The PDK used here is IHP SG13G2 with a modified .lib file: the timing, capacitance and power values were changed, while the .lef, .gds and wire RC files are unchanged. All results below are for the modified .lib, and differ from what the original PDK gives.

**config.mk**
```make
export PLATFORM = ihp-sg13g2
export DESIGN_NAME = mem_port_arbiter
export DESIGN_NICKNAME = d
export VERILOG_FILES = /design/src/rtl/mem_port_arbiter_pkg.sv /design/src/rtl/mem_port_arbiter_arb_rr2.sv /design/src/rtl/mem_port_arbiter.sv
export SDC_FILE = /design/constraint.sdc
export NUM_CORES = 1
export LEC_CHECK = 0
export ABC_AREA = 1
export BUFFER_PORTS_ARGS = -buffer_cell sg13g2_buf_1
export CELL_PAD_IN_SITES_DETAIL_PLACEMENT = 1
export CELL_PAD_IN_SITES_GLOBAL_PLACEMENT = 1
export CORE_MARGIN = 25
export CORE_UTILIZATION = 19
export DETAILED_ROUTE_END_ITERATION = 16
export GPL_TIMING_DRIVEN = 0
export LIB_FILES = /design/modified/sg13g2_stdcell_typ_1p20V_25C.lib
export PLACE_DENSITY = 0.83
export SYNTH_ARGS = -nofsm -noshare
export SYNTH_HDL_FRONTEND = slang
export SYNTH_SLANG_ARGS = --single-unit
```
**constraint.sdc**
```tcl
create_clock -name clk -period 0.8 [get_ports clk]
set_input_delay 0.04 -clock clk [delete_from_list [all_inputs] [get_ports clk]]
set_output_delay 0.04 -clock clk [all_outputs]
set_load 0.005 [all_outputs]
```
**src/rtl/mem_port_arbiter_pkg.sv**
```systemverilog
// Shared constants and types for the instruction/data memory-port arbiter.
// The word width matches the core-wide word length used by the RAM.
package mem_port_arbiter_pkg;

  localparam int DEFAULT_WORD_LEN = 32;
  localparam int ARB_CNT_LEN      = 3;

  typedef enum logic {
    ARB_IDLE    = 1'b0,
    ARB_RD_WAIT = 1'b1
  } arb_state_e;

  typedef enum logic {
    ARB_PORT_I = 1'b0,
    ARB_PORT_D = 1'b1
  } arb_port_e;

endpackage

```
**src/rtl/mem_port_arbiter_arb_rr2.sv**
```systemverilog
// Two-way round-robin picker: the requester that did not win last time
// is preferred when both ask. Purely combinational.
module arb_rr2
  import mem_port_arbiter_pkg::*;
(
  input  logic [1:0] req,
  input  arb_port_e  last,
  output logic [1:0] grant,
  output arb_port_e  winner
);

  // NOTE: every output gets a default before the case, so no path leaves
  // a signal unassigned and no latch is inferred.
  always_comb begin
    grant  = 2'b00;
    winner = ARB_PORT_I;
    unique case (req)
      2'b01: begin
        grant  = 2'b01;
        winner = ARB_PORT_I;
      end
      2'b10: begin
        grant  = 2'b10;
        winner = ARB_PORT_D;
      end
      2'b11: begin
        if (last == ARB_PORT_I) begin
          grant  = 2'b10;
          winner = ARB_PORT_D;
        end else begin
          grant  = 2'b01;
          winner = ARB_PORT_I;
        end
      end
      default: ;
    endcase
  end

endmodule

```
**src/rtl/mem_port_arbiter.sv**
```systemverilog
// Shares one single-port synchronous RAM between the instruction-fetch and
// data ports; one access at a time, read data routed back to its issuer.
module mem_port_arbiter
  import mem_port_arbiter_pkg::*;
#(
  parameter int WORD_LEN   = DEFAULT_WORD_LEN,
  parameter int RD_LATENCY = 1
) (
  input  logic                clk,
  input  logic                rst_n,
  input  logic                i_req,
  input  logic [WORD_LEN-1:0] i_addr,
  output logic                i_gnt,
  output logic                i_rvalid,
  output logic [WORD_LEN-1:0] i_rdata,
  input  logic                d_req,
  input  logic [WORD_LEN-1:0] d_addr,
  input  logic                d_wen,
  input  logic [WORD_LEN-1:0] d_wdata,
  output logic                d_gnt,
  output logic                d_rvalid,
  output logic [WORD_LEN-1:0] d_rdata,
  output logic                mem_en,
  output logic                mem_wen,
  output logic [WORD_LEN-1:0] mem_addr,
  output logic [WORD_LEN-1:0] mem_wdata,
  input  logic [WORD_LEN-1:0] mem_rdata,
  output logic                busy
);

  localparam logic [ARB_CNT_LEN-1:0] CNT_LOAD = ARB_CNT_LEN'(RD_LATENCY - 1);

  arb_state_e             r_state, w_state_nxt;
  logic [ARB_CNT_LEN-1:0] r_cnt, w_cnt_nxt;
  arb_port_e              r_owner, w_owner_nxt;
  arb_port_e              r_last, w_last_nxt;

  logic [1:0] w_grant;
  arb_port_e  w_winner;
  logic       w_grant_en;
  logic       w_rd_done;
  logic       w_issue;
  logic       w_deliver;
  logic       w_d_win;

  arb_rr2 u_rr2 (
    .req    ({d_req, i_req}),
    .last   (r_last),
    .grant  (w_grant),
    .winner (w_winner)
  );

  assign w_grant_en = (r_state == ARB_IDLE) && (|w_grant);
  assign w_rd_done  = (r_state == ARB_RD_WAIT) && (r_cnt == '0);
  assign w_d_win    = (w_winner == ARB_PORT_D);

  // NOTE: state registers use non-blocking assignments so every flop samples
  // the pre-edge values, independent of statement order.
  always_ff @(posedge clk) begin
    if (!rst_n) begin
      r_state <= ARB_IDLE;
      r_cnt   <= '0;
      r_owner <= ARB_PORT_I;
      r_last  <= ARB_PORT_I;
    end else begin
      r_state <= w_state_nxt;
      r_cnt   <= w_cnt_nxt;
      r_owner <= w_owner_nxt;
      r_last  <= w_last_nxt;
    end
  end

  always_comb begin
    w_state_nxt = r_state;
    w_cnt_nxt   = r_cnt;
    w_owner_nxt = r_owner;
    w_last_nxt  = r_last;
    unique case (r_state)
      ARB_IDLE: begin
        if (w_grant_en) begin
          w_last_nxt = w_winner;
          // Writes retire in the grant cycle; only reads occupy the port.
          if (!(w_d_win && d_wen)) begin
            w_owner_nxt = w_winner;
            w_cnt_nxt   = CNT_LOAD;
            w_state_nxt = ARB_RD_WAIT;
          end
        end
      end
      ARB_RD_WAIT: begin
        if (r_cnt != '0) begin
          w_cnt_nxt = r_cnt - 1'b1;
        end else begin
          w_state_nxt = ARB_IDLE;
        end
      end
      default: w_state_nxt = ARB_IDLE;
    endcase
  end

  // Strobes are gated by reset so nothing leaks out while rst_n is low.
  assign w_issue   = w_grant_en && rst_n;
  assign w_deliver = w_rd_done && rst_n;

  assign i_gnt     = w_issue && w_grant[0];
  assign d_gnt     = w_issue && w_grant[1];
  assign mem_en    = w_issue;
  assign mem_wen   = w_issue && w_d_win && d_wen;
  assign mem_addr  = w_issue ? (w_d_win ? d_addr : i_addr) : '0;
  assign mem_wdata = mem_wen ? d_wdata : '0;

  assign i_rvalid  = w_deliver && (r_owner == ARB_PORT_I);
  assign d_rvalid  = w_deliver && (r_owner == ARB_PORT_D);
  assign i_rdata   = i_rvalid ? mem_rdata : '0;
  assign d_rdata   = d_rvalid ? mem_rdata : '0;

  assign busy      = (r_state != ARB_IDLE);

endmodule

```
**ihp-sg13g2_excerpts/config.mk**
```make
# From ihp-sg13g2/config.mk (excerpt)
# The design's config.mk overrides what is set with ?=.
export DONT_USE_CELLS += \
sg13g2_lgcp_1 \
sg13g2_sighold \
sg13g2_slgcp_1 \
sg13g2_dfrbp_2
export IO_PLACER_V ?= Metal2
export IO_PLACER_H ?= Metal3
export MIN_ROUTING_LAYER    ?= Metal2
export MAX_ROUTING_LAYER    ?= Metal5
```
**ihp-sg13g2_excerpts/tech.lef**
```lef
# From ihp-sg13g2/lef/sg13g2_tech.lef (excerpt)
LAYER Metal1
  TYPE ROUTING ;
  DIRECTION HORIZONTAL ;
  PITCH 0.42 ;
  WIDTH 0.16 ;
END Metal1
LAYER Metal2
  TYPE ROUTING ;
  DIRECTION VERTICAL ;
  PITCH 0.48 ;
  WIDTH 0.20 ;
END Metal2
LAYER Metal3
  TYPE ROUTING ;
  DIRECTION HORIZONTAL ;
  PITCH 0.42 ;
  WIDTH 0.20 ;
END Metal3
LAYER Metal4
  TYPE ROUTING ;
  DIRECTION VERTICAL ;
  PITCH 0.48 ;
  WIDTH 0.20 ;
END Metal4
LAYER Metal5
  TYPE ROUTING ;
  DIRECTION HORIZONTAL ;
  PITCH 0.42 ;
  WIDTH 0.20 ;
END Metal5
# From ihp-sg13g2/lef/sg13g2_stdcell.lef (excerpt)
SITE CoreSite
  CLASS CORE ;
  SIZE 0.48 BY 3.78 ;
END CoreSite
```
**ihp-sg13g2_excerpts/setRC.tcl**
```tcl
# From ihp-sg13g2/setRC.tcl (excerpt)
# kohm/um and pF/um, for estimates until the routed wires are extracted.
set_layer_rc -layer Metal2 -resistance 2.53519E-03 -capacitance 1.69121E-04
set_layer_rc -layer Metal3 -resistance 1.54329E-03 -capacitance 1.82832E-04
set_layer_rc -layer Metal4 -resistance 6.31424E-04 -capacitance 1.66454E-04
set_layer_rc -layer Metal5 -resistance 6.84051E-04 -capacitance 8.57431E-05
set_wire_rc -signal -resistance 2.07259E-03 -capacitance 1.73072E-04
set_wire_rc -clock -resistance 2.48603E-03 -capacitance 1.44812E-04
```
**ihp-sg13g2_excerpts/modified/cells.lib**
```liberty
/* modified .lib (not the original values) */
/* An excerpt, not the whole library; the values are the modified ones that the flow read. Cells:
   for some kinds of gate, the type with the most instances after synthesis of the first run. Some
   cells of the worst setup path after layout of the first run are included. Some of that path's
   arcs have their delay table, with only the index points near the path's slews and loads. Further
   tables are examples, with their first few index points only. Other cells, attributes and tables
   are omitted. */
/* /design/modified/sg13g2_stdcell_typ_1p20V_25C.lib (modified) */
library (sg13g2_stdcell_typ_1p20V_25C) {
  delay_model : table_lookup;
  capacitive_load_unit (1,pf);
  leakage_power_unit : "1pW";
  time_unit : "1ns";
  voltage_unit : "1V";
  input_threshold_pct_fall : 50;
  input_threshold_pct_rise : 50;
  nom_voltage : 1.2;
  output_threshold_pct_fall : 50;
  output_threshold_pct_rise : 50;
  slew_lower_threshold_pct_fall : 20;
  slew_lower_threshold_pct_rise : 20;
  slew_upper_threshold_pct_fall : 80;
  slew_upper_threshold_pct_rise : 80;
  power_lut_template (POWER_7x7ds1) {
    variable_1 : input_transition_time;
    variable_2 : total_output_net_capacitance;
  }
  lu_table_template (TIMING_DELAY_7x7ds1) {
    variable_1 : input_net_transition;
    variable_2 : total_output_net_capacitance;
  }
  power_lut_template (passive_POWER_7x1ds1) {
    variable_1 : input_transition_time;
  }
  cell (sg13g2_buf_16) {
    area : 45.36;
    pin (X) {
      direction : "output";
      function : "A";
      max_capacitance : 4.8;
      timing () {
        related_pin : "A";
        timing_sense : positive_unate;
        timing_type : combinational;
        cell_rise (TIMING_DELAY_7x7ds1) {
          index_1 ("0.0186, 0.0966");
          index_2 ("0.001, 0.3744");
          values ( \
            "0.0436563, 0.101355", \
            "0.0730158, 0.131645" \
          );
        }
      }
    }
    pin (A) {
      direction : "input";
      capacitance : 0.0179024;
    }
  }
  cell (sg13g2_buf_2) {
    area : 9.072;
    cell_leakage_power : 259.609;
    pin (X) {
      direction : "output";
      function : "A";
      max_capacitance : 0.6;
    }
    pin (A) {
      direction : "input";
      capacitance : 0.00275022;
    }
  }
  cell (sg13g2_dfrbpq_1) {
    area : 48.9888;
    cell_leakage_power : 806.615;
    pin (Q) {
      direction : "output";
      function : "IQ";
      max_capacitance : 0.3;
    }
    pin (CLK) {
      direction : "input";
      capacitance : 0.00210496;
      internal_power () {
        rise_power (passive_POWER_7x1ds1) {
          index_1 ("0.0186, 0.0966, 0.174");
          values ( \
            "0.0115991, 0.0111935, 0.0112212" \
          );
        }
      }
    }
    pin (D) {
      direction : "input";
      capacitance : 0.00107891;
    }
    pin (RESET_B) {
      direction : "input";
      capacitance : 0.00386586;
    }
    ff (IQ,IQN) {
      clear : "RESET_B'";
      clocked_on : "CLK";
      next_state : "D";
    }
  }
  cell (sg13g2_dfrbpq_2) {
    area : 50.8032;
    pin (Q) {
      direction : "output";
      function : "IQ";
      max_capacitance : 0.6;
      timing () {
        related_pin : "CLK";
        timing_sense : non_unate;
        timing_type : rising_edge;
        cell_fall (TIMING_DELAY_7x7ds1) {
          index_1 ("0.0186, 0.0966");
          index_2 ("0.001, 0.0468, 0.078");
          values ( \
            "0.125097, 0.171877, 0.198171", \
            "0.15328, 0.200006, 0.226328" \
          );
        }
      }
    }
    pin (CLK) {
      direction : "input";
      capacitance : 0.00211209;
    }
    pin (D) {
      direction : "input";
      capacitance : 0.00108169;
    }
    pin (RESET_B) {
      direction : "input";
      capacitance : 0.00389935;
    }
    ff (IQ,IQN) {
      clear : "RESET_B'";
      clocked_on : "CLK";
      next_state : "D";
    }
  }
  cell (sg13g2_inv_1) {
    area : 5.4432;
    cell_leakage_power : 70.5636;
    pin (Y) {
      direction : "output";
      function : "!(A)";
      max_capacitance : 0.3;
      internal_power () {
        related_pin : "A";
        rise_power (POWER_7x7ds1) {
          index_1 ("0.0186, 0.0966, 0.174");
          index_2 ("0.001, 0.0234");
          values ( \
            "0.000911022, 0.00117152", \
            "0.000910752, 0.00102651", \
            "0.00102084, 0.00099309" \
          );
        }
      }
    }
    pin (A) {
      direction : "input";
      capacitance : 0.00217926;
    }
  }
  cell (sg13g2_inv_2) {
    area : 7.2576;
    pin (Y) {
      direction : "output";
      function : "!(A)";
      max_capacitance : 0.6;
      timing () {
        related_pin : "A";
        timing_sense : negative_unate;
        timing_type : combinational;
        cell_rise (TIMING_DELAY_7x7ds1) {
          index_1 ("0.0186, 0.0966, 0.174");
          index_2 ("0.001, 0.0468");
          values ( \
            "0.0150207, 0.0708138", \
            "0.0282773, 0.106441", \
            "0.0347143, 0.134488" \
          );
        }
      }
    }
    pin (A) {
      direction : "input";
      capacitance : 0.00431291;
    }
  }
  cell (sg13g2_nand2_1) {
    area : 7.2576;
    cell_leakage_power : 128.368;
    pin (Y) {
      direction : "output";
      function : "!(A*B)";
      max_capacitance : 0.3;
      internal_power () {
        related_pin : "B";
        rise_power (POWER_7x7ds1) {
          index_1 ("0.0186, 0.0966");
          index_2 ("0.001, 0.0234, 0.039");
          values ( \
            "0.00201406, 0.00216639, 0.00214091", \
            "0.00185655, 0.00202584, 0.0020312" \
          );
        }
      }
    }
    pin (A) {
      direction : "input";
      capacitance : 0.00225103;
    }
    pin (B) {
      direction : "input";
      capacitance : 0.00232293;
    }
  }
  cell (sg13g2_nand2_2) {
    area : 10.8864;
    pin (Y) {
      direction : "output";
      function : "!(A*B)";
      max_capacitance : 0.6;
      timing () {
        related_pin : "A";
        timing_sense : negative_unate;
        timing_type : combinational;
        cell_fall (TIMING_DELAY_7x7ds1) {
          index_1 ("0.0186, 0.0966");
          index_2 ("0.001, 0.0468");
          values ( \
            "0.0177658, 0.0822317", \
            "0.0311451, 0.108726" \
          );
        }
      }
    }
    pin (A) {
      direction : "input";
      capacitance : 0.00436146;
    }
    pin (B) {
      direction : "input";
      capacitance : 0.00445624;
    }
  }
  cell (sg13g2_nor2_2) {
    area : 10.8864;
    cell_leakage_power : 293.574;
    pin (Y) {
      direction : "output";
      function : "!(A+B)";
      max_capacitance : 0.3;
      timing () {
        related_pin : "B";
        timing_sense : negative_unate;
        timing_type : combinational;
        cell_rise (TIMING_DELAY_7x7ds1) {
          index_1 ("0.0186, 0.0966");
          index_2 ("0.001, 0.0234, 0.039");
          values ( \
            "0.0307503, 0.098324, 0.143525", \
            "0.0510691, 0.13191, 0.178126" \
          );
        }
      }
    }
    pin (A) {
      direction : "input";
      capacitance : 0.00562922;
    }
    pin (B) {
      direction : "input";
      capacitance : 0.00543619;
    }
  }
  cell (sg13g2_o21ai_1) {
    area : 9.072;
    cell_leakage_power : 182.362;
    pin (Y) {
      direction : "output";
      function : "!((A1+A2)*B1)";
      max_capacitance : 0.3;
      timing () {
        related_pin : "A1";
        timing_sense : negative_unate;
        timing_type : combinational;
        cell_rise (TIMING_DELAY_7x7ds1) {
          index_1 ("0.0186, 0.0966, 0.174");
          index_2 ("0.001, 0.0234, 0.039");
          values ( \
            "0.0521364, 0.174429, 0.258168", \
            "0.0743717, 0.199705, 0.283664", \
            "0.0888295, 0.221337, 0.305603" \
          );
        }
      }
    }
    pin (A1) {
      direction : "input";
      capacitance : 0.00313554;
    }
    pin (A2) {
      direction : "input";
      capacitance : 0.00310676;
    }
    pin (B1) {
      direction : "input";
      capacitance : 0.00298496;
    }
  }
  cell (sg13g2_tiehi) {
    area : 7.2576;
    cell_leakage_power : 119.616;
    pin (L_HI) {
      direction : "output";
      function : "1";
    }
  }
  cell (sg13g2_xnor2_1) {
    area : 14.5152;
    cell_leakage_power : 255.145;
    pin (Y) {
      direction : "output";
      function : "!(A^B)";
      max_capacitance : 0.3;
      timing () {
        related_pin : "A";
        timing_sense : non_unate;
        timing_type : combinational;
        cell_rise (TIMING_DELAY_7x7ds1) {
          index_1 ("0.0186, 0.0966");
          index_2 ("0.001, 0.0234, 0.039");
          values ( \
            "0.0326377, 0.111849, 0.165808", \
            "0.0491627, 0.13115, 0.185327" \
          );
        }
      }
    }
    pin (A) {
      direction : "input";
      capacitance : 0.00567801;
    }
    pin (B) {
      direction : "input";
      capacitance : 0.00513919;
    }
  }
}
```
# results with the modified .lib
# [Yosys cells after proc, flatten, opt, wreduce, memory -nomap -nowiden]
# Index checks and enable logic that the tools add are counted.
[totals] inputBits=133 register_bits=6
[op_classes] n_reduce_logical=17 bitwise=3 addsub=1 n_mux=17 eq_ne=6
[op_table] cell="32-bit two-way mux" n=5
[op_table] cell="1-bit logical AND" n=11
[op_table] cell="3-bit two-way mux" n=3
[op_table] cell="2-bit one-hot mux with 3 select lines" n=1
[op_table] cell="3-bit one-hot mux with 2 select lines" n=1
[op_table] cell="3-bit AND reduction" n=2
[op_table] cell="2-bit equality test (second input constant)" n=2
[op_table] cell="1-bit two-way mux" n=4
[op_table] cell="2-bit != test (second input constant)" n=2
[op_table] cell="1-bit one-hot mux with 2 select lines" n=2
[op_table] cell="3-bit zero test" n=1
[op_table] cell="1-bit NOT" n=3
[op_table] cell="3-bit nonzero test" n=1
[op_table] cell="3-bit by 1-bit subtractor with 3-bit output (second input constant)" n=1
[op_table] cell="2-bit by 1-bit equality test with 1-bit output (second input constant)" n=1
[op_table] cell="2-bit two-way mux" n=1
[op_table] cell="2-bit by 1-bit != test with 1-bit output (second input constant)" n=1
[op_table] cell="2-bit AND reduction" n=1
[op_table] cell="2-bit OR reduction" n=1

# [Logic depth before layout (Yosys ltp)]
# Gate-level depths: netlist of the first run.
[depth] word_depth=8 mapped_depth=9 ltp_nobuf=9

# [Cells and area by module]
# Synthesis of the first run repeated with hierarchy kept, for this count alone.
[unflattened] cells_unflattened=375 hier_area_um2=3089.9
[modules_own_cells] module="mem_port_arbiter" area_each_um2=3030.0 n_inst=1 cells_per_inst=368 seq_area_each_um2=293.9
[modules_own_cells] module="arb_rr2" area_each_um2=59.9 n_inst=1 cells_per_inst=7 seq_area_each_um2=0.0

# [Worst setup path before layout of the first run]
# OpenSTA, ideal clock, no wires.
[synth_path] kind="register to output" startpoint="register r_state (netlist: busy)" endpoint="output mem_wdata[22]" slack_ns=0.210 t_arrival_ns=0.550 required_time_ns=0.760 stages_incl_launch_ff=9 path_buffers=1 path_cell_list="dfrbpq_1 > inv_2 > nand2_2 > inv_2 > nand2_2 > nor2_2 > buf_8 > nand2_2 > inv_2"
[synth_via] elab_chain_cells=6
[synth_rtl] item="from (decl)" line_no="mem_port_arbiter.sv:33" source="arb_state_e r_state, w_state_nxt;"
[synth_rtl] item="from (signal assigned)" line_no="mem_port_arbiter.sv:66" source="r_state <= w_state_nxt;"
[synth_rtl] item="1-bit NOT"
[synth_rtl] item="1-bit logical AND" line_no="mem_port_arbiter.sv:53" source="assign w_grant_en = (r_state == ARB_IDLE) && (|w_grant);"
[synth_rtl] item="1-bit logical AND" line_no="mem_port_arbiter.sv:102" source="assign w_issue = w_grant_en && rst_n;"
[synth_rtl] item="1-bit logical AND (2 in series)" line_no="mem_port_arbiter.sv:108" source="assign mem_wen = w_issue && w_d_win && d_wen;"
[synth_rtl] item="named net mem_wen" line_no="mem_port_arbiter.sv:24" source="output logic mem_wen,"
[synth_rtl] item="32-bit two-way mux" line_no="mem_port_arbiter.sv:110" source="assign mem_wdata = mem_wen ? d_wdata : '0;"
[synth_rtl] item="to (decl)" line_no="mem_port_arbiter.sv:26" source="output logic [WORD_LEN-1:0] mem_wdata,"
# The timed path passes the listed nets, and every way through them passes these cells.

# [Worst setup path in the final report of the first run]
[layout_path] startpoint="register r_state (netlist: busy)" endpoint="output mem_wdata[7]"
[layout_via] elab_chain_cells=6
[layout_rtl] item="1-bit NOT"
[layout_rtl] item="1-bit logical AND" line_no="mem_port_arbiter.sv:53"
[layout_rtl] item="1-bit logical AND" line_no="mem_port_arbiter.sv:102"
[layout_rtl] item="1-bit logical AND (2 in series)" line_no="mem_port_arbiter.sv:108"
[layout_rtl] item="32-bit two-way mux" line_no="mem_port_arbiter.sv:110"
# No other way between the ends.

# [The excerpt's cells in the synthesized netlist of the first run]
[synth_cell_usage] cell_type="inv_1" n=112 area_um2=609.6
[synth_cell_usage] cell_type="nand2_1" n=83 area_um2=602.4
[synth_cell_usage] cell_type="inv_2" n=35 area_um2=254.0
[synth_cell_usage] cell_type="nand2_2" n=32 area_um2=348.4
[synth_cell_usage] cell_type="buf_2" n=12 area_um2=108.9
[synth_cell_usage] cell_type="dfrbpq_1" n=6 area_um2=293.9
[synth_cell_usage] cell_type="o21ai_1" n=2 area_um2=18.1
[synth_cell_usage] cell_type="xnor2_1" n=1 area_um2=14.5
[synth_cell_usage] cell_type="nor2_2" n=1 area_um2=10.9
[synth_cell_usage] cell_type="tiehi" n=1 area_um2=7.3
[synth_cell_usage] cell_type="other types (6)" n=116 area_um2=1088.6
[synth_cell_usage] cell_type="all cells" n=401 area_um2=3356.6

# [Worst setup path after layout of the first run, arc by arc]
# With extracted wires. A load is pins plus wire; the timer also models wire resistance, so a delay can differ from the table's value at that load.
[layout_path_start] kind="register to output" launch_clock_arrival_ns=0.1196
[layout_arcs] cell_type="dfrbpq_2" pins="CLK->Q" edge_in_out="rise->fall" wire_delay_in_ns=0.0000 in_slew_ns=0.0232 fanout=3 load_pF=0.0181 cell_delay_ns=0.1441 out_arrival_ns=0.2637
[layout_arcs] cell_type="inv_2" pins="A->Y" edge_in_out="fall->rise" wire_delay_in_ns=0.0003 in_slew_ns=0.0303 fanout=2 load_pF=0.0090 cell_delay_ns=0.0274 out_arrival_ns=0.2913
[layout_arcs] cell_type="nand2_2" pins="A->Y" edge_in_out="rise->fall" wire_delay_in_ns=0.0001 in_slew_ns=0.0226 fanout=2 load_pF=0.0146 cell_delay_ns=0.0378 out_arrival_ns=0.3291
[layout_arcs] cell_type="inv_4" pins="A->Y" edge_in_out="fall->rise" wire_delay_in_ns=0.0002 in_slew_ns=0.0345 fanout=2 load_pF=0.0099 cell_delay_ns=0.0224 out_arrival_ns=0.3518
[layout_arcs] cell_type="nand2_2" pins="A->Y" edge_in_out="rise->fall" wire_delay_in_ns=0.0000 in_slew_ns=0.0170 fanout=3 load_pF=0.0151 cell_delay_ns=0.0372 out_arrival_ns=0.3890
[layout_arcs] cell_type="nor2_2" pins="B->Y" edge_in_out="fall->rise" wire_delay_in_ns=0.0001 in_slew_ns=0.0409 fanout=1 load_pF=0.0131 cell_delay_ns=0.0751 out_arrival_ns=0.4642
[layout_arcs] cell_type="buf_8" pins="A->X" edge_in_out="rise->rise" wire_delay_in_ns=0.0002 in_slew_ns=0.0736 fanout=6 load_pF=0.0785 cell_delay_ns=0.0873 out_arrival_ns=0.5517
[layout_arcs] cell_type="buf_16" pins="A->X" edge_in_out="rise->rise" wire_delay_in_ns=0.0023 in_slew_ns=0.0410 fanout=3 load_pF=0.0342 cell_delay_ns=0.0572 out_arrival_ns=0.6112
[layout_arcs] cell_type="buf_16" pins="A->X" edge_in_out="rise->rise" wire_delay_in_ns=0.0004 in_slew_ns=0.0181 fanout=8 load_pF=0.0472 cell_delay_ns=0.0504 out_arrival_ns=0.6620
[layout_arcs] cell_type="nand2_2" pins="A->Y" edge_in_out="rise->fall" wire_delay_in_ns=0.0009 in_slew_ns=0.0195 fanout=1 load_pF=0.0064 cell_delay_ns=0.0256 out_arrival_ns=0.6885
[layout_arcs] cell_type="inv_2" pins="A->Y" edge_in_out="fall->rise" wire_delay_in_ns=0.0000 in_slew_ns=0.0198 fanout=1 load_pF=0.0083 cell_delay_ns=0.0241 out_arrival_ns=0.7127
[layout_arcs] cell_type="buf_2" pins="A->X" edge_in_out="rise->rise" wire_delay_in_ns=0.0001 in_slew_ns=0.0199 fanout=1 load_pF=0.0095 cell_delay_ns=0.0543 out_arrival_ns=0.7671
[layout_capture] t_arrival_ns=0.7673 required_time_ns=0.7600 slack_ns=-0.0073

# results with the modified .lib
==> impl_metrics.yaml, run 1 <==
route:
  wl_per_cell_um: 25.74
  ant_nets: 0
  vias_per_cell: 4.196
  wl_mm: 18.66
  first_pass_iters: 4
  drtIter0Drc: 109
  drc: 0
  vias: 3042
yosys:
  syn_area_um2: 3357
  yosysSeqAreaShare_pct: 8.757
  yosys_warnings: 1
  yosys.area.top_type: "inv_1"
  yosysUniqueCellTypes: 16
  synth_ff_type: "dfrbpq_1"
  synth-seq-cells: 6
  synthTopCellsByArea: "inv_1 18%, nand2_1 18%, nand2b_1 17%"
  yosys-top-cells-count: "112 x inv_1, 83 x nand2_1, 64 x nand2b_1"
  synth_cells: 401
  synth_top_area_share_pct: 18.16
  synth_area_per_cell_um2: 8.371
  synth.most_common_cell: "inv_1"
timing:
  tns_ps: -9.062
  drv_slew: 0
  setup_ws_ps: -7.273
  fin_crit_sh_pct: 100.9
  drv_fanout: 0
  worstMarginPinSlew_ps: 117.7
  setup_viol: 3
  fmax_ghz: 1.239
  slew_headroom_pct: 95.30
  finalHoldViolations: 0
  skew_ps: 0.7921
  fin_crit_ps: 807.3
  rsz0062_at_grt: "true"
setup_path:
  required_ps: 760
  cp.arrival_ps: 770
  max_stage_delay_ps: 140
  cpLargestDelayFamily: "buffers and inverters"
  rr_worst_depth: 13
  crit_type: "reg2out"
  worstReg2RegStart: "busy"
  path_common_cell: "nand2_2"
  worstReg2RegEnd: "r_last"
  worstSetupStartpointType: "flop"
  worst-path-buf-inv: 7
  crit_path_end_kind: "output pin"
  slowest_stage: "dfrbpq_2"
  rrSetupSlack_ps: 0
  path_cells: "inv_2 > nand2_2 > inv_4 > nand2_2 > nor2_2 > buf_8 > buf_16 > buf_16 > nand2_2 > inv_2 > buf_2"
  path_max_fanout: 8
  path_depth: 11
clock_network:
  cts_buffer_depth: 2
  clk_latency_ps: 120
  cts_root_buf: "buf_4"
  clk_pin_slew_worst_paths_ps: 20
  cts_tree: "built"
  cts.sinks: 6
  cts_buffers: 3
  h-tree-depth: 1
die:
  die_area_um2: 33460
  tap_cells: 0
  fp.coreArea_um2: 16960
  die_h_um: 182.9
  initial_core_util_pct: 19.79
  rows: 34
  io-pin-count: 268
  die_w_um: 182.9
worst_hold_path:
  holdCritStartpoint: "rst_n"
  min_path_type: "in2reg"
  min_path_cells: 3
  hold_end: "r_cnt[2]"
run:
  max_cap_viol_count: 0
place:
  portBuffers: 267
  place_congestion: 0.6256
  dp_cells: 691
  dp_slack_ps: -135.7
  place_hpwl_mm: 16.31
grt:
  grt_pass1_vias: 3269
  grtUsageTotal_pct: 7.040
  antenna_found_initial: 0
  grt-ovfl-total: 0
  grt_max_degree: 9
  grt_pass1_wl_mm: 25.89
status:
  violations: "negative setup slack"
  status: "complete, but fails checks"
layout:
  antenna_cells: 0
  final_cells: 725
  nets: 860
  post_route_cells_drive_above_1_share_pct: 25.38
  area_delta_synth_final_pct: 94.05
power:
  irDropWorstVdd_uv: 7179
  p_per_area_nw_per_um2: 262.3
  power.leakage_nw: 1188
[metrics by stage]
stage	util (%)	hold WS (ps)	power, mW	cell area (µm²)
floorplan	-	96.55	0.8196	3393
finish	38.40	92.93	1.708	6514
global placement	31.42	205.1	1.193	5331
global route	38.40	98.07	1.849	6514
detailed placement	32.19	209.8	1.238	5461
CTS	36.45	88.05	1.602	6183
[cell usage in the layout, fill, tap and decap left out, types with 2 or more instances in the layout]
master,synthesis,layout
buf_8,3,24
buf_4,0,6
buf_16,0,7
inv_1,112,107
dfrbpq_2,0,3
nand2b_1,64,64
buf_1,3,232
nand3_1,44,44
tiehi,1,6
inv_4,0,4
dfrbpq_1,6,3
buf_2,12,68
nand2_1,83,80
nand2_2,32,35
o21ai_1,2,2
inv_2,35,35
[flip-flops by register name, summed over array words and instances, names as in the netlist]
signal   cells
r_cnt        3
busy         1
r_last       1
r_owner      1
[power by group]
group / internal [mW] / switching [mW]
registers: 0.462 / 0.0100
clock network: 0.141 / 0.0657
logic: 0.577 / 0.453
total: 1.18 / 0.528
[cells by family (layout without fill, tap and decap cells)]
kind of cell,count (synthesis),count (layout),synth area share [%]
AOI/OAI and AO/OA,2,2,0.5405
xor gates and xnor gates,1,1,0.4324
DFF,6,6,8.757
buffers and inverters,165,484,31.73
other,1,6,0.2162
and+or+nand+nor,226,226,58.32
[worst max path at each step]
stage               from            end  slack [ps]
CTS                 busy    mem_addr[7]          -8
floorplan           busy  mem_wdata[22]         210
detailed placement  busy  mem_wdata[10]        -140
finish              busy   mem_wdata[7]          -7
global placement    busy  mem_wdata[10]          20
global route        busy   mem_wdata[7]         -80
[final cells by class]
cell class	count	area, µm²
clock buffer	3	43.55
inverter	147	898.1
multi-input combinational	229	2001
buffer	18	401.0
fill	1470	10450
tie	6	43.55
timing repair buffer	316	2827
sequential	6	299.4
[timing repair]
action / CTS / global route
setup endpoints to repair: 112 / 119
setup buffers: 27 / 7
gates cloned: 0 / 0
pin swaps: 4 / 4
hold buffers: 0 / 0
resized for setup: 88 / 61
hold endpoints to repair: 0 / 0
[metal layers]
metal	up-vias	track usage, %	wire length (µm)
Metal5	-	0	0
Metal1	1742	-	-
Metal3	23	11.20	8215
Metal2	1277	17.67	10360
Metal4	0	0	82
[worst min-delay path, delay by kind of cell]
family	cells	cell delay (ps)
and+or+nand+nor	1	40
buffers and inverters	2	120
(Power assumes the default switching activity.)
==> inputs of run 2 (changes only) <==
CELL_PAD_IN_SITES_DETAIL_PLACEMENT = 0   (was 1)
# results with the modified .lib
==> impl_metrics.yaml, run 2 (same netlist as run 1, synthesis figures left out) <==
route:
  drtIter0Drc: 95
  first_pass_iters: 4
  wl_per_cell_um: 23.51
  ant_nets: 0
  drc: 0
  vias_per_cell: 4.180
  vias: 2972
  wl_mm: 16.71
timing:
  timing.hold.ws_ps: 87.23
  setup_ws_ps: 25.43
  rsz0062_at_grt: "true"
  drv_slew: 0
  tns_ps: 0
  fmax_ghz: 1.291
  slew_headroom_pct: 95.54
  fin_crit_ps: 774.6
  worstMarginPinSlew_ps: 111.7
  drv_fanout: 0
  skew_ps: 0.7252
  setup_viol: 0
  finalHoldViolations: 0
  fin_crit_sh_pct: 96.82
grt:
  grt_pass1_wl_mm: 22.11
  grtUsageTotal_pct: 6.041
  grt_max_degree: 9
  antenna_found_initial: 0
  grt_pass1_vias: 2862
  grt-ovfl-total: 0
place:
  portBuffers: 267
  place_hpwl_mm: 14.56
  dp_cells: 691
  place_congestion: 0.6256
  dp_slack_ps: -129.1
setup_path:
  path_common_cell: "nand2_2"
  cp.arrival_ps: 730
  worstSetupStartpointType: "flop"
  path_max_fanout: 8
  worst-path-buf-inv: 7
  crit_type: "reg2out"
  cpLargestDelayFamily: "buffers and inverters"
  slowest_stage: "dfrbpq_2"
  path_cells: "inv_4 > nand2_2 > inv_2 > nand2_2 > nor2_2 > buf_8 > buf_8 > buf_16 > nand2_2 > inv_2 > buf_2"
  max_stage_delay_ps: 150
  crit_path_end_kind: "output pin"
  required_ps: 760
clock_network:
  cts_hold_repair.buffers: 0
  cts_root_buf: "buf_4"
  cts_buffers: 3
  clk_pin_slew_worst_paths_ps: 20
  cts.sinks: 6
  cts_buffer_depth: 2
  cts_tree: "built"
  clk_latency_ps: 120
  h-tree-depth: 1
power:
  p_total_mw: 1.679
  power.leakage_nw: 1343
  irDropWorstVdd_uv: 20740
  p_per_area_nw_per_um2: 251.5
layout:
  area_delta_synth_final_pct: 98.92
  post_route_cells_drive_above_1_share_pct: 35.02
  top_register: "r_cnt"
  final_cells: 711
  nets: 846
  layout_commonest_cell: "buf_1"
  layout_common_cells: "207 x buf_1, 80 x inv_1, 77 x buf_2, 64 x nand2b_1, 61 x nand2_2"
  largest_register_ffs: 3
  antenna_cells: 0
die:
  die_w_um: 182.9
  die_area_um2: 33460
  die_h_um: 182.9
  initial_core_util_pct: 19.79
  rows: 34
  tap_cells: 0
  fp.coreArea_um2: 16960
  io-pin-count: 268
worst_hold_path:
  min_path_type: "in2reg"
status:
  status: "finished, final reports clean"
run:
  max_cap_viol_count: 0
run 2: per-stage QoR:
stage	utilization, %	area (µm²)
after global placement	31.42	5331
final	39.36	6677
after global routing	39.36	6677
after detailed placement	32.19	5461
after floorplan	-	3393
after CTS	34.39	5833
run 2: path summary, 6_finish.rpt:
path	endpoint	cells past startpoint	startpoint	slack, ps
hold reg to reg	r_last	2	r_last	210
setup / recovery	mem_wdata[18]	11	busy	30
hold / removal	r_cnt[2]	3	rst_n	90
setup reg to reg	r_last	8	busy	230
run 2: area by class of cell:
class	instances	area, µm²
buffer	18	379.2
clock buffer	3	43.55
fill	1160	10290
inverter	147	961.6
multi-input combinational	229	2096
sequential	6	301.2
tie	6	43.55
timing repair buffer	302	2852
run 2: worst reg2reg max path: cells and delay by family, from the launching register on:
family / cells / stage delay (ps)
buffers and inverters: 5 / 210
and+or+nand+nor: 2 / 70
AOI/OAI and AO/OA: 1 / 50
DFF: 1 / 150
run 2: metal layers:
metal   wire (µm)  global-route usage, %
Metal5          0                      0
Metal4        296                      0
Metal3       7580                  10.16
Metal2       8837                  14.45
run 2: what timing repair did:
action | in CTS | in global routing
setup endpoints to repair | 111 | 104
endpoints found under the hold margin | 0 | 0
gates resized for setup | 64 | 159
pin swaps | 2 | 4
setup buffers | 7 | 10
run 2: report_power, final:
part	switching, mW	internal [mW]
sequential	0.0111	0.462
clock	0.0631	0.140
combinational	0.435	0.566
total	0.509	1.17
==> inputs of run 3 (changes only) <==
CORE_MARGIN = 22   (was 25)
SETUP_SLACK_MARGIN = 0.05   (was not set)
# results with the modified .lib
==> impl_metrics.yaml, run 3 (same netlist as run 1, synthesis figures left out) <==
timing:
  worstMarginPinSlew_ps: 126.0
  slew_headroom_pct: 94.98
  fin_crit_sh_pct: 103.6
  tns_ps: -276.7
  finalHoldViolations: 0
  setup_ws_ps: -28.57
  drv_fanout: 0
  fmax_ghz: 1.207
  fin_crit_ps: 828.6
  drv_slew: 0
  rsz0062_at_grt: "true"
  timing.hold.ws_ps: 89.90
  skew_ps: 0.6658
  setup_viol: 27
grt:
  grt-ovfl-total: 0
  grt_pass1_wl_mm: 23.01
  grt_max_degree: 9
  grtUsageTotal_pct: 6.709
  grt_pass1_vias: 3041
  antenna_found_initial: 0
layout:
  top_register: "r_cnt"
  post_route_cells_drive_above_1_share_pct: 45.64
  nets: 869
  antenna_cells: 0
  area_delta_synth_final_pct: 116.9
  layout_common_cells: "187 x buf_1, 116 x buf_2, 84 x nand2_2, 81 x inv_2, 64 x nand2b_1"
  n_fill_cell: 1144
  largest_register_ffs: 3
  layout_commonest_cell: "buf_1"
clock_network:
  cts_root_buf: "buf_4"
  h-tree-depth: 1
  clk_latency_ps: 120
  cts_hold_repair.buffers: 0
  clk_pin_slew_worst_paths_ps: 20
  cts_tree: "built"
  cts_buffers: 3
  cts_buffer_depth: 2
  cts.sinks: 6
route:
  drtIter0Drc: 130
  vias_per_cell: 4.255
  first_pass_iters: 4
  drc: 0
  wl_mm: 16.84
  wl_per_cell_um: 22.94
  vias: 3123
  ant_nets: 0
place:
  place_hpwl_mm: 13.69
  place_congestion: 0.6195
  dp_slack_ps: -142.1
  portBuffers: 267
setup_path:
  path_common_cell: "buf_1"
  worstReg2RegStart: "r_cnt[0]"
  worstSetupStartpointType: "flop"
  slowest_stage: "dfrbpq_2"
  worstReg2RegEnd: "r_cnt[1]"
  crit_path_end_kind: "flop"
  rrSetupSlack_ps: -30
  worst-path-buf-inv: 9
  cpLargestDelayFamily: "buffers and inverters"
  max_stage_delay_ps: 150
  rr_worst_depth: 14
  required_ps: 840
  path_max_fanout: 4
  path_cells: "inv_4 > nand3_1 > buf_1 > buf_1 > buf_1 > buf_1 > buf_1 > buf_1 > buf_2 > nand2_2 > nand2_2 > nand2_1 > nand3_1 > inv_1"
  crit_type: "reg2reg"
  cp.arrival_ps: 870
worst_hold_path:
  holdCritStartpoint: "rst_n"
  min_path_cells: 3
  min_path_type: "in2reg"
  hold_end: "busy"
die:
  fp.coreArea_um2: 17030
  die_h_um: 176.9
  initial_core_util_pct: 19.71
  io-pin-count: 268
  tap_cells: 0
  die_area_um2: 31300
  die_w_um: 176.9
  rows: 34
power:
  irDropWorstVdd_uv: 4307
  p_per_area_nw_per_um2: 259.6
  power.leakage_nw: 1288
run:
  max_cap_viol_count: 0
status:
  status: "complete, but fails checks"
  violations: "negative setup slack"
[run 3: cell count changes in the layout (fill, tap and decap cells not counted), moves of 2 or more]
| cell | change |
|---|---|
| buf_1 | -20 |
| inv_2 | +23 |
| buf_2 | +39 |
| inv_4 | -2 |
| nand2_2 | +23 |
| buf_16 | +7 |
| nand2_1 | -23 |
| inv_1 | -21 |
| buf_4 | -2 |
[run 3: tightest hold or removal path, delay by kind of cell]
| kind | cells | cell delay, ps |
|---|---|---|
| buffers and inverters | 2 | 110 |
| and+or+nand+nor | 1 | 40 |
[run 3: area by class of cell]
class	instances	area, µm²	area share [%]
Timing Repair Buffer	325	3231	44.39
Buffer	18	473.6	6.505
Sequential cell	6	299.4	4.113
Tie cell	6	43.55	0.5982
Multi-Input combinational cell	229	2179	29.94
Clock buffer	3	43.55	0.5982
Inverter	147	1009	13.86
[run 3: how the worst max path moves through the flow]
| stage | to | startpoint | cells after the start |
|---|---|---|---|
| floorplan | mem_wdata[22] | busy | 8 |
| global placement | mem_wdata[11] | busy | 9 |
| detailed placement | mem_wdata[9] | busy | 10 |
| CTS | mem_wdata[9] | busy | 11 |
| global route | i_rdata[28] | r_cnt[0] | 11 |
| finish | r_cnt[1] | r_cnt[0] | 14 |
[run 3: repair_timing]
action                                  CTS  global route
gates resized for setup                 232            89
setup buffers                            26            14
endpoints found under the setup margin  112           130
pin swaps                                 5             6
[run 3: power by group]
part | switching [mW] | internal (mW) | total [mW]
Combinational | 0.489 | 0.716 | 1.21
Clock | 0.0716 | 0.141 | 0.213
Sequential | 0.00962 | 0.461 | 0.471
[run 3: routing by layer]
metal / up-vias / wire (µm) / GRT usage [%]
Metal5: - / 0 / 0
Metal4: 0 / 272 / 0
Metal3: 46 / 7198 / 10.17
Metal2: 1318 / 9367 / 17.53
Metal1: 1759 / - / -
[run 3: stage by stage]
step	util (%)	power, mW	cell area (µm²)	std cells
finish	42.75	1.890	7279	734
global route	42.75	2.020	7279	734
CTS	38.97	1.660	6635	720
detailed placement	32.08	1.212	5461	691
global placement	31.31	1.187	5331	673
floorplan	-	0.8196	3393	406
